`src/rtl/prog_counter.sv`:
```
// prog_counter: prescaled up/down counter with modulo, wrap/saturate and tc.
// Optional capture port set under `PCNT_CAPTURE_EN`.
//
// Ports:
//   clk, rstn_n       clock, async active-low reset
//   en                enables prescaler and counter
//   dir               1 = up, 0 = down
//   mode_sat          0 = wrap, 1 = saturate at boundary
//   clr, load         sync clear / sync load of load_val (clr wins)
//   load_val, modulo  load value, upper bound of range 0..modulo
//   presc             prescale divisor minus 1
//   out_en            output-enable request
//   count, tc         registered count, registered terminal-count pulse
//   oe                {WIDTH{out_en}}, combinational
//   cap/cap_val/cap_vld  capture strobe and result (PCNT_CAPTURE_EN only)
module prog_counter #(
    parameter int WIDTH = 8,
    parameter int PW    = 4
) (
    input  logic             clk,
    input  logic             rstn_n,
    input  logic             en,
    input  logic             dir,
    input  logic             mode_sat,
    input  logic             clr,
    input  logic             load,
    input  logic [WIDTH-1:0] load_val,
    input  logic [WIDTH-1:0] modulo,
    input  logic [PW-1:0]    presc,
    input  logic             out_en,
`ifdef PCNT_CAPTURE_EN
    input  logic             cap,
    output logic [WIDTH-1:0] cap_val,
    output logic             cap_vld,
`endif
    output logic [WIDTH-1:0] count,
    output logic             tc,
    output logic [WIDTH-1:0] oe
);

    logic [WIDTH-1:0] count_q, count_d;
    logic [PW-1:0]    pc_q, pc_d;
    logic             tc_q, tc_d;
    logic             tick;
    logic             at_bnd;

    // pc compares for equality only, so lowering presc below pc makes
    // pc run on and wrap mod 2^PW before the next tick.
    assign tick = en && (pc_q == presc);

    assign at_bnd = dir ? (count_q >= modulo) : (count_q == '0);

    always_comb begin
        pc_d = pc_q;
        if (clr || load)
            pc_d = '0;
        else if (en)
            pc_d = tick ? '0 : pc_q + PW'(1);
    end

    always_comb begin
        count_d = count_q;
        tc_d    = 1'b0;
        if (clr) begin
            count_d = '0;
        end else if (load) begin
            count_d = load_val;
        end else if (tick) begin
            // Saturate holds still pulse tc on every boundary tick.
            tc_d = at_bnd;
            if (dir) begin
                if (!at_bnd)
                    count_d = count_q + WIDTH'(1);
                else if (!mode_sat)
                    count_d = '0;
            end else begin
                if (!at_bnd)
                    count_d = count_q - WIDTH'(1);
                else if (!mode_sat)
                    count_d = modulo;
            end
        end
    end

    always_ff @(posedge clk or negedge rstn_n) begin
        if (!rstn_n) begin
            count_q <= '0;
            pc_q    <= '0;
            tc_q    <= 1'b0;
        end else begin
            count_q <= count_d;
            pc_q    <= pc_d;
            tc_q    <= tc_d;
        end
    end

    assign count = count_q;
    assign tc    = tc_q;
    assign oe    = {WIDTH{out_en}};

`ifdef PCNT_CAPTURE_EN
    logic [WIDTH-1:0] cap_val_q;
    logic             cap_vld_q;

    // Snapshot is the pre-update count, independent of en/clr/load.
    always_ff @(posedge clk or negedge rstn_n) begin
        if (!rstn_n) begin
            cap_val_q <= '0;
            cap_vld_q <= 1'b0;
        end else begin
            cap_vld_q <= cap;
            if (cap)
                cap_val_q <= count_q;
        end
    end

    assign cap_val = cap_val_q;
    assign cap_vld = cap_vld_q;
`endif

endmodule

```
`config.mk`:
```
export PLATFORM = asap7
export DESIGN_NAME = prog_counter
export DESIGN_NICKNAME = d
export VERILOG_FILES = /design/src/rtl/prog_counter.sv
export SDC_FILE = /design/constraint.sdc
export NUM_CORES = 1
export LEC_CHECK = 0
export ABC_CLOCK_PERIOD_IN_PS = 240
export BUFFER_PORTS_ARGS = -buffer_cell BUFx2_ASAP7_75t_R
export CORE_UTILIZATION = 40
export CORNER = BC
export DETAILED_ROUTE_END_ITERATION = 7
export PLACE_DENSITY = 0.66
export SLEW_MARGIN = 15
export SYNTH_ARGS = -nofsm -noshare
export SYNTH_HDL_FRONTEND = slang
export SYNTH_SLANG_ARGS = --single-unit
export TNS_END_PERCENT = 1
```
`constraint.sdc`:
```
# times in ps, capacitances in fF
create_clock -name clk -period 240 [get_ports clk]
set_clock_uncertainty 20 [all_clocks]
set_input_delay 24 -clock clk [delete_from_list [all_inputs] [get_ports clk]]
set_output_delay 24 -clock clk [all_outputs]
set_load 0.5 [all_outputs]
```
[Yosys cells after proc, flatten, opt, wreduce, memory -nomap -nowiden]
Cells that the tools add are included.
Cells by class
  equal/unequal tests: 2
  reductions and logical operators: 6
  $add $sub $neg: 3
  order comparisons: 1
  multiplexer cells: 15
Operators by type and width (count)
  two-way mux 8 bit: 8
  two-way mux 4 bit: 3
  adder 8 x 1 -> 8 bit, second input constant: 1
  greater-or-equal comparator 8 bit: 1
  zero test 8 bit: 1
  subtractor 8 x 1 -> 8 bit, second input constant: 1
  adder 4 x 1 -> 4 bit, second input constant: 1
  equality test 4 bit: 1
  two-way mux 1 bit: 4
  != test 4 bit, second input constant: 1
  nonzero test 3 bit: 1
  AND reduction 2 bit: 1
  nonzero test 2 bit: 1
  logical AND 1 bit: 1
  logical OR 1 bit: 1
Storage, ports and cells
  bits of input ports: 28
  output and inout bits: 17
  logic and storage cells: 30
  register bits after elaboration: 13

[Logic depth before layout (Yosys ltp)]
Gate-level depths: netlist of the first run.
  word-level depth: 7
  depth in mapped cells: 9
  depth with buffers taken out: 6

[Least setup slack after synthesis of the first run]
OpenSTA, ideal clock, no wires.
  path kind: register to register
  from: register count_q[3], in the netlist count[3]
  to: register count_q[1], in the netlist count[1]
  slack: 0.2 ps
  stages on the path, launching flop included: 8
  required time: 205.2 ps
  path buffers: 1
  setup time: 14.8 ps
  arrival time: 205.0 ps
  clock period less this slack: 239.8 ps
  cells stage by stage: DFFASRHQNx1 -> AND4x1 -> BUFx6f -> AO21x2 -> AND3x1 -> AND3x2 -> OR5x1 -> OA211x2
On the way
  longest elaborated chain between the ends: 7
  elaborated cells on any way between the ends: 11
  those cells by class: order compare: 1; eq/ne: 1; mux: 7; reduce/logical: 2
Ends and longest elaborated chain
  start: declaration: RTL line 41  | logic [WIDTH-1:0] count_q, count_d;
  start signal: assignment: RTL line 91  | count_q <= count_d;
  greater-or-equal comparator 8 bit or zero test 8 bit (tied branches): RTL line 51  | assign at_bnd = dir ? (count_q >= modulo) : (count_q == '0);
  two-way mux 1 bit (*): RTL line 51
  two-way mux 8 bit (on tied branches): RTL line 77, 72
  two-way mux 8 bit: RTL line 71  | if (dir) begin
  two-way mux 8 bit: RTL line 68  | end else if (tick) begin
  two-way mux 8 bit: RTL line 66  | end else if (load) begin
  two-way mux 8 bit: RTL line 64  | if (clr) begin
Mark *: on every way between the ends. The rest lies on a longest branch, timed or not. The select of a mux whose other input is x is not followed.
A chain may end at the register's enable or synchronous reset.

[Worst setup path after layout of the first run]
  from: register count_q[7], in the netlist count[7]
  to: register count_q[7], in the netlist count[7]
On the way
  longest elaborated chain between the ends: 7
  elaborated cells on any way between the ends: 13
  those cells by class: add/sub: 2; order compare: 1; eq/ne: 1; mux: 7; reduce/logical: 2
Ends and longest elaborated chain (RTL line)
  greater-or-equal comparator 8 bit or zero test 8 bit (tied branches): 51
  two-way mux 1 bit: 51
  two-way mux 8 bit (on tied branches): 77, 72
  two-way mux 8 bit: 71
  two-way mux 8 bit: 68
  two-way mux 8 bit: 66
  two-way mux 8 bit: 64
Parallel ways exist; a longest one is shown, timed or not. The select of a mux whose other input is x is not followed.

==> results of run 1 <==
cell usage after synthesis, drive strengths merged:
| cell type | n |
|---|---|
| AOI221 | 2 |
| OR3 | 5 |
| OA221 | 1 |
| AOI21 | 11 |
| INV | 21 |
| OA22 | 2 |
| AO22 | 2 |
| XNOR2 | 8 |
| BUF | 19 |
| OR5 | 4 |
| AND3 | 14 |
| DFFASRHQN | 13 |
| NAND3 | 1 |
| NOR2 | 4 |
| AO31 | 1 |
| AO21 | 13 |
| AOI211 | 1 |
| TIEHI | 1 |
| OA211 | 15 |
| OA21 | 6 |
| OAI21 | 5 |
| AND5 | 1 |
| AND2 | 11 |
| OR2 | 5 |
| NAND2 | 1 |
| XOR2 | 11 |
| AND4 | 4 |
| OR4 | 7 |
power by group:
part / switching (uW) / internal (uW) / total, uW / leakage [uW]
Clock: 29.7 / 22.2 / 51.9 / 0.000174
Sequential: 10.8 / 68.8 / 79.6 / 0.00139
Combinational: 95.3 / 124 / 219 / 0.0165
how the worst min path moves through the flow:
stage / from / to / slack, ps / depth (start not counted)
floorplan: rstn_n / count[0]$_DFFE_PN0P_ / -13 / 0
detailed placement: rstn_n / count[3]$_DFFE_PN0P_ / 9 / 1
finish: load_val[2] / count[2]$_DFFE_PN0P_ / 4 / 4
global route: load_val[2] / count[2]$_DFFE_PN0P_ / 5 / 4
CTS: load_val[2] / count[2]$_DFFE_PN0P_ / 3 / 4
global placement: rstn_n / count[1]$_DFFE_PN0P_ / 9 / 1
cell type report:
type / count / area share
Clock buffer: 4 / 0.009794
Inverter: 21 / 0.03085
Multi-Input combinational cell: 135 / 0.5279
Sequential cell: 13 / 0.1655
Tap cell: 54 / 0.05289
Tie cell: 13 / 0.01910
Timing Repair Buffer: 71 / 0.1939
metrics by stage:
step | cells | utilization
final | 311 | 0.5402
after global routing | 311 | 0.5402
after CTS | 305 | 0.5294
after detailed placement | 292 | 0.5103
after global placement | 292 | 0.5103
after floorplan | 201 | -
sequential cells by signal, indices dropped and copies added, names as in the netlist:
name,cells
count,8
pc_q,4
tc,1
worst min-delay path: cells and delay by family:
family                 cells  cell delay, ps
buffers and inverters      2              16
AO/OA/AOI/OAI              2              29
timing repair:
item | in CTS | in global routing
hold buffers | 7 | 0
resized for setup | 2 | 2
pin swaps | 1 | 19
setup buffers | 2 | 6
hold endpoints to repair | 16 | 0
gates cloned | 0 | 0
setup endpoints to repair | 5 | 8
layer usage:
metal / up-vias / routed length (um) / track usage
M1: 785 / - / -
M5: 9 / 21 / 0.02620
M3: 154 / 252 / 0.1467
M2: 1083 / 206 / 0.1708
M4: 18 / 65 / 0.01825
M7: - / 0 / 0
M6: 0 / 0 / 0.001468
kinds of logic (layout without fill, tap and decap cells):
logic type | count (synthesis) | in the layout
buffers and inverters | 40 | 96
other | 1 | 13
XOR/XNOR | 19 | 19
AO/OA/AOI/OAI | 59 | 59
AND/OR/NAND/NOR | 57 | 57
flip-flops | 13 | 13
==> impl_metrics.ini, run 1 <==
[synth]
yosys.area_share.simple = 0.2360
synth_comb_area_leader = compound AO/OA/AOI/OAI gates
synthesis.area_sq_um = 23.17
yosysTopAreaCell = DFFASRHQNx1
synth_xor_area_frac = 0.1340
synth_area_leaders = DFFASRHQNx1 (21%), OA211x2 (7.6%), XOR2x2 (6.9%)
synth-seq-area-share = 0.2127
synth_compound_area_frac = 0.3021
synth-seq-cells = 13
syn_inst = 189
yosys_warnings = 1
synthAdderAreaFrac = 0
postSynthAreaPerCell_sq_um = 0.1226
synth.distinct_cells = 37
synth_top_area_share = 0.2127

[placed_design]
place_hpwl_um = 427.1
dpl_worst_slack_ps = -1.768
postPlaceCellArea_sq_um = 28.12
place_congestion = 0.4939
io_buffers = 35

[clock_tree]
cts_buffers = 3
h-tree-depth = 1
clkLatencyLatePin_ps = 32
cts_root_buffer = BUFx2
cts_tree = built
clk_pin_slew_ps = 20
cts_sinks = 13
clockBufferDepth = 2

[run_status]
status = finished with violations
violations = negative setup slack

[setup_path]
cp_num_buf_inv = 0
r2r_end = count[7]$_DFFE_PN0P_
cp_slowest_stage_delay_ps = 58
rr_worst_depth = 6
crit_fanout = 7
cp_cell_sequence = XNOR2x1 -> OR5x1 -> OR2x2 -> OA221x2 -> OR4x1 -> AO31x2
startpoint_type = flop
crit_slowest_cell = DFFASRHQNx1
end_kind = flop
startpoint = count[7]$_DFFE_PN0P_
critPathTopFamily = simple AND/OR/NAND/NOR gates
crit_end = count[7]$_DFFE_PN0P_
cp_data_required_time_ps = 250
ff2ff_setup_slack_ps = -2
cp.depth = 6
criticalPathCategory = flop to flop
r2r_start = count[7]$_DFFE_PN0P_
worst_ep_arrival_time_ps = 252

[timing]
worst_pin_slew_ps = 55.33
rsz0062_at_grt = true
setup_viol = 3
maxSlewHeadroom = 0.8271
whs_ps = 3.947
timing.final.ws_setup_ps = -1.767
final_hold_viol_count = 0
fmax_ghz = 4.136
slew_violations = 0
fin_crit_ps = 241.8
fin_setup_tns_ps = -3.787
period_share = 1.007

[power_and_ir_drop]
power_uw = 350.6
leakage_uw = 0.01805
peakVddDrop_uv = 2183
p_per_area_mw_per_mm2 = 11770

[finish]
final_common_cell = BUFx2
layout_common_cells = BUFx2 (46), BUFx3 (26), INVx1 (21)
fill_cells = 322
area_delta_synth_final_pct = 28.51
final_area_sq_um = 29.77
antenna_cells = 0
final_nets = 286
multiInputGateArea_sq_um = 15.72
regArea_sq_um = 4.928
drive_gt1_frac = 0.5409

[floorplanning]
pin_count = 45
core_sq_um = 55.11
die_w_um = 9.610
num_rows = 27
die_area_sq_um = 92.35
die_y_um = 9.610
initial_core_util = 0.4204

[route]
drtPass1Iterations = 3
drt_iter0_drc = 43
avgRoutedWirePerCell_um = 1.759
wirelength_um = 547
drt.antenna.violating_nets = 0
drc_errors = 0
via_count = 2049
via_per_inst = 6.588

[global_route]
grt_overflow_total = 0
first_global_vias = 1885
grt_pass1_wl_um = 856
grt_use_total = 0.07468
grt_max_degree = 17

[job]
drv_cap = 0

[min_path]
hold_path_class = input port to flop
(Power assumes the default switching activity.)
==> run 2, diff against run 1 <==
--- a/config.mk
+++ b/config.mk
@@ -7,10 +7,10 @@
 export LEC_CHECK = 0
 export ABC_CLOCK_PERIOD_IN_PS = 240
 export BUFFER_PORTS_ARGS = -buffer_cell BUFx2_ASAP7_75t_R
-export CORE_UTILIZATION = 40
+export CORE_UTILIZATION = 42
 export CORNER = BC
 export DETAILED_ROUTE_END_ITERATION = 7
-export PLACE_DENSITY = 0.66
+export PLACE_DENSITY = 0.69
 export SLEW_MARGIN = 15
 export SYNTH_ARGS = -nofsm -noshare
 export SYNTH_HDL_FRONTEND = slang
==> impl_metrics.ini, run 2 (same netlist as run 1, synthesis figures left out) <==
[run_status]
status = finished with violations
violations = negative setup slack

[global_route]
grt_max_degree = 17
grt_overflow_total = 0
first_global_vias = 1872
grt_use_total = 0.07640
grt_pass1_wl_um = 867

[finish]
antenna_cells = 0
final_common_cell = BUFx2
largest_register_ffs = 8
instances_no_fill = 303
drive_gt1_frac = 0.5181
area_delta_synth_final_pct = 24.67
layout_common_cells = BUFx2 (46), INVx1 (21), BUFx3 (20)
final_nets = 278

[placed_design]
place_inst = 291
io_buffers = 35
place_hpwl_um = 425.8
dpl_worst_slack_ps = -3.344
place_congestion = 0.5001

[power_and_ir_drop]
peakVddDrop_uv = 2322
p_per_area_mw_per_mm2 = 11720
leakage_uw = 0.01695

[floorplanning]
initial_core_util = 0.4296
die_y_um = 9.427
pin_count = 45
die_w_um = 9.427
die_area_sq_um = 88.87
core_sq_um = 53.93
num_rows = 27

[setup_path]
cp_slowest_stage_delay_ps = 59
end_kind = flop
worst_ep_arrival_time_ps = 253
criticalPathCategory = flop to flop
cp_cell_sequence = BUFx3 -> OR5x1 -> OR3x1 -> AND4x1 -> OA21x2 -> OR4x1 -> OA211x2
crit_fanout = 7
startpoint = count[1]$_DFFE_PN0P_
cp_data_required_time_ps = 247
crit_slowest_cell = DFFASRHQNx1
startpoint_type = flop
r2r_start = count[1]$_DFFE_PN0P_

[timing]
rsz0062_at_grt = true
slew_violations = 0
fin_crit_ps = 245.6
fmax_ghz = 4.071
maxSlewHeadroom = 0.8262
final_hold_viol_count = 0
fin_setup_tns_ps = -18.50
setup_viol = 5
worst_pin_slew_ps = 55.61
timing.final.ws_setup_ps = -5.648
period_share = 1.024

[clock_tree]
h-tree-depth = 1
clkLatencyLatePin_ps = 31
clockBufferDepth = 2
cts_root_buffer = BUFx2
cts_sinks = 13
cts_buffers = 3
clk_pin_slew_ps = 19
cts_tree = built

[route]
drt_iter0_drc = 21
drc_errors = 0
via_per_inst = 6.574
via_count = 1992
wl_m4_um = 48
wirelength_um = 526
dr_wl_m3_um = 248
drtPass1Iterations = 3
drt.antenna.violating_nets = 0
wl_m2_um = 208
avgRoutedWirePerCell_um = 1.736

[job]
drv_cap = 0

[min_path]
hold_path_class = input port to flop
worstHoldStart = load_val[2]
[run 2: cell types whose count changed in the layout (fill, tap and decap cells not counted)]
cell,delta
NAND2x1,+1
AO21x1,+1
BUFx6f,-2
NAND2x2,-1
AO21x2,-1
BUFx3,-6
[run 2: worst max-delay path, delay by kind of cell (launching register included)]
kind,cells,cell delay (ps)
DFF,1,59
and+or+nand+nor,4,106
AOI/OAI and AO/OA,2,34
buffers and inverters,1,22
[run 2: stage by stage]
| stage | power, uW | utilization | instance area (sq um) | hold WS [ps] |
|---|---|---|---|---|
| after global placement | 283.8 | 0.5177 | 27.92 | 8.809 |
| after detailed placement | 284.4 | 0.5177 | 27.92 | 9.123 |
| after floorplan | 244.8 | - | 23.69 | -12.90 |
| after global routing | 350.9 | 0.5356 | 28.88 | 4.187 |
| final | 338.6 | 0.5356 | 28.88 | 4.765 |
| after CTS | 339.1 | 0.5342 | 28.81 | 3.229 |
[run 2: path summary, 6_finish.rpt]
kind / to / depth (start not counted) / slack [ps]
worst max-delay path: count[6]$_DFFE_PN0P_ / 7 / -6
worst min-delay path: count[2]$_DFFE_PN0P_ / 4 / 5
worst max register to register: count[6]$_DFFE_PN0P_ / 7 / -6
worst min register to register: pc_q[2]$_DFFE_PN0P_ / 3 / 42
max in group asynchronous: pc_q[3]$_DFFE_PN0P_ / 4 / 177
min in group asynchronous: count[3]$_DFFE_PN0P_ / 4 / 10
[run 2: layout make-up]
cell class              instances  area [sq um]
clock buffers                   4        0.2916
fillers                       320         25.05
inverters                      21        0.9185
multi-input cells             135         15.64
flip-flops and latches         13         4.928
well taps                      54         1.575
tie cells                      13        0.5686
repair buffers                 63         4.957
[run 2: metal layers]
| metal | GRT usage | vias to the layer above |
|---|---|---|
| M3 | 0.1487 | 123 |
| M2 | 0.1772 | 1074 |
| M1 | - | 769 |
| M7 | 0 | - |
| M5 | 0.02580 | 9 |
| M4 | 0.01770 | 17 |
| M6 | 0.0007524 | 0 |
[run 2: report_power, final]
| part | leakage, uW | internal [uW] | total [uW] | switching (uW) |
|---|---|---|---|---|
| clock network | 0.000174 | 22.2 | 50.3 | 28.1 |
| registers | 0.00139 | 68.8 | 80.2 | 11.4 |
| logic | 0.0154 | 116 | 208 | 91.7 |
[run 2: timing repair]
action / in CTS / in global routing
setup buffers: 1 / 0
hold buffers: 7 / 0
hold endpoints to repair: 16 / 0
gates resized for setup: 0 / 2
endpoints found under the setup margin: 5 / 8
pin swaps: 3 / 3
==> run 3, diff against run 2 <==
--- a/config.mk
+++ b/config.mk
@@ -7,10 +7,12 @@
 export LEC_CHECK = 0
 export ABC_CLOCK_PERIOD_IN_PS = 240
 export BUFFER_PORTS_ARGS = -buffer_cell BUFx2_ASAP7_75t_R
-export CORE_UTILIZATION = 42
+export CELL_PAD_IN_SITES_DETAIL_PLACEMENT = 1
+export CELL_PAD_IN_SITES_GLOBAL_PLACEMENT = 2
+export CORE_UTILIZATION = 31
 export CORNER = BC
 export DETAILED_ROUTE_END_ITERATION = 7
-export PLACE_DENSITY = 0.69
+export PLACE_DENSITY_LB_ADDON = 0.1
 export SLEW_MARGIN = 15
 export SYNTH_ARGS = -nofsm -noshare
 export SYNTH_HDL_FRONTEND = slang
==> impl_metrics.ini, run 3 (same netlist as run 1, synthesis figures left out) <==
[finish]
fill_cells = 504
drive_gt1_frac = 0.5161
final_util = 0.4047
area_delta_synth_final_pct = 25.55
largest_register_ffs = 8
final_area_sq_um = 29.09
antenna_cells = 0
layout_common_cells = BUFx2 (46), INVx1 (21), BUFx3 (17)
final_common_cell = BUFx2
final_nets = 277

[setup_path]
cp_num_buf_inv = 1
end_kind = flop
criticalPathCategory = flop to flop
crit_fanout = 4
critPathTopFamily = simple AND/OR/NAND/NOR gates
worst_ep_arrival_time_ps = 253
cp_cell_sequence = BUFx6f -> OR5x1 -> OR3x1 -> AND4x1 -> OA21x2 -> OR4x1 -> OA211x2
crit_slowest_cell = DFFASRHQNx1
cp_data_required_time_ps = 247
startpoint_type = flop
cp_slowest_stage_delay_ps = 57

[timing]
period_share = 1.022
setup_viol = 6
timing.final.ws_setup_ps = -5.369
maxSlewHeadroom = 0.8120
rsz0062_at_grt = true
slew_violations = 0
fin_crit_ps = 245.4
final_hold_viol_count = 0
fmax_ghz = 4.075
fin_setup_tns_ps = -18.52
worst_pin_slew_ps = 60.17

[route]
drc_errors = 0
via_count = 1992
avgRoutedWirePerCell_um = 2.074
wirelength_um = 643
via_per_inst = 6.426
drt.antenna.violating_nets = 0
drt_iter0_drc = 50
drtPass1Iterations = 2

[clock_tree]
clockBufferDepth = 2
cts_buffers = 3
cts_root_buffer = BUFx2
clkLatencyLatePin_ps = 33
h-tree-depth = 1
cts_setup_buffers = 0
clk_pin_slew_ps = 22
cts_sinks = 13
cts_tree = built

[power_and_ir_drop]
peakVddDrop_uv = 1987
leakage_uw = 0.01688
p_per_area_mw_per_mm2 = 11890
power_uw = 346.0

[global_route]
grt_use_total = 0.06997
first_global_vias = 1925
grt_max_degree = 17
grt_pass1_wl_um = 1002
grt_overflow_total = 0

[placed_design]
postPlaceCellArea_sq_um = 28.27
place_hpwl_um = 534.4
io_buffers = 35
place_congestion = 0.5652

[min_path]
hold_path_class = input port to flop

[floorplanning]
die_w_um = 10.64
core_sq_um = 71.86
die_area_sq_um = 113.3
initial_core_util = 0.3224
num_rows = 31
pin_count = 45
die_y_um = 10.64

[run_status]
violations = negative setup slack
status = finished with violations

[job]
drv_cap = 0
## run 3: metrics by stage
| step | hold WS [ps] | setup slack [ps] | std cells |
|---|---|---|---|
| final | 0.3592 | -5.369 | 310 |
| after global routing | 0.1519 | -10.99 | 310 |
| after detailed placement | 9.239 | -3.558 | 299 |
| after floorplan | -12.90 | 0.2349 | 201 |
| after CTS | 0.02991 | -4.209 | 310 |
| after global placement | 9.229 | 0.1881 | 299 |
## run 3: layout make-up
class,count,area (sq um),area share
tap,62,1.808,0.06216
tie,13,0.5686,0.01955
inverter,21,0.9185,0.03158
timing repair buffer,62,4.986,0.1714
multi-input combinational,135,15.59,0.5358
clock buffer,4,0.2916,0.01003
sequential,13,4.928,0.1694
## run 3: layer usage
metal | global-route usage | wire length, um | up-vias
M1 | - | - | 767
M2 | 0.1692 | 279 | 1095
M3 | 0.1369 | 296 | 100
M4 | 0.009016 | 41 | 21
M5 | 0.02363 | 26 | 9
M6 | 0.0005800 | 0 | 0
M7 | 0 | 0 | -
## run 3: worst reg2reg max path, stage delays in order (launching register included)
cell	delay, ps
DFFASRHQNx1	57
BUFx6f	22
OR5x1	35
OR3x1	27
AND4x1	15
OA21x2	12
OR4x1	26
OA211x2	25
## run 3: final timing paths
check / from / end / slack, ps / cells past startpoint
worst max-delay path: count[3]$_DFFE_PN0P_ / count[6]$_DFFE_PN0P_ / -5 / 7
worst min-delay path: load_val[7] / count[7]$_DFFE_PN0P_ / 0.4 / 4
worst max register to register: count[3]$_DFFE_PN0P_ / count[6]$_DFFE_PN0P_ / -5 / 7
worst min register to register: pc_q[2]$_DFFE_PN0P_ / pc_q[2]$_DFFE_PN0P_ / 34 / 2
max in group asynchronous: rstn_n / count[5]$_DFFE_PN0P_ / 179 / 4
min in group asynchronous: rstn_n / count[3]$_DFFE_PN0P_ / 6 / 4
## run 3: power by group
| part | switching, uW | leakage (uW) | total (uW) | internal [uW] |
|---|---|---|---|---|
| logic | 94.7 | 0.0153 | 211 | 117 |
| clock network | 31.2 | 0.000174 | 53.5 | 22.2 |
| registers | 12.4 | 0.00139 | 81.1 | 68.7 |
## run 3: what timing repair did
item	4_1_cts	5_1_grt
hold endpoints to repair	15	0
pin swaps	4	0
setup endpoints to repair	6	8
resized for setup	1	0
hold buffers	7	0
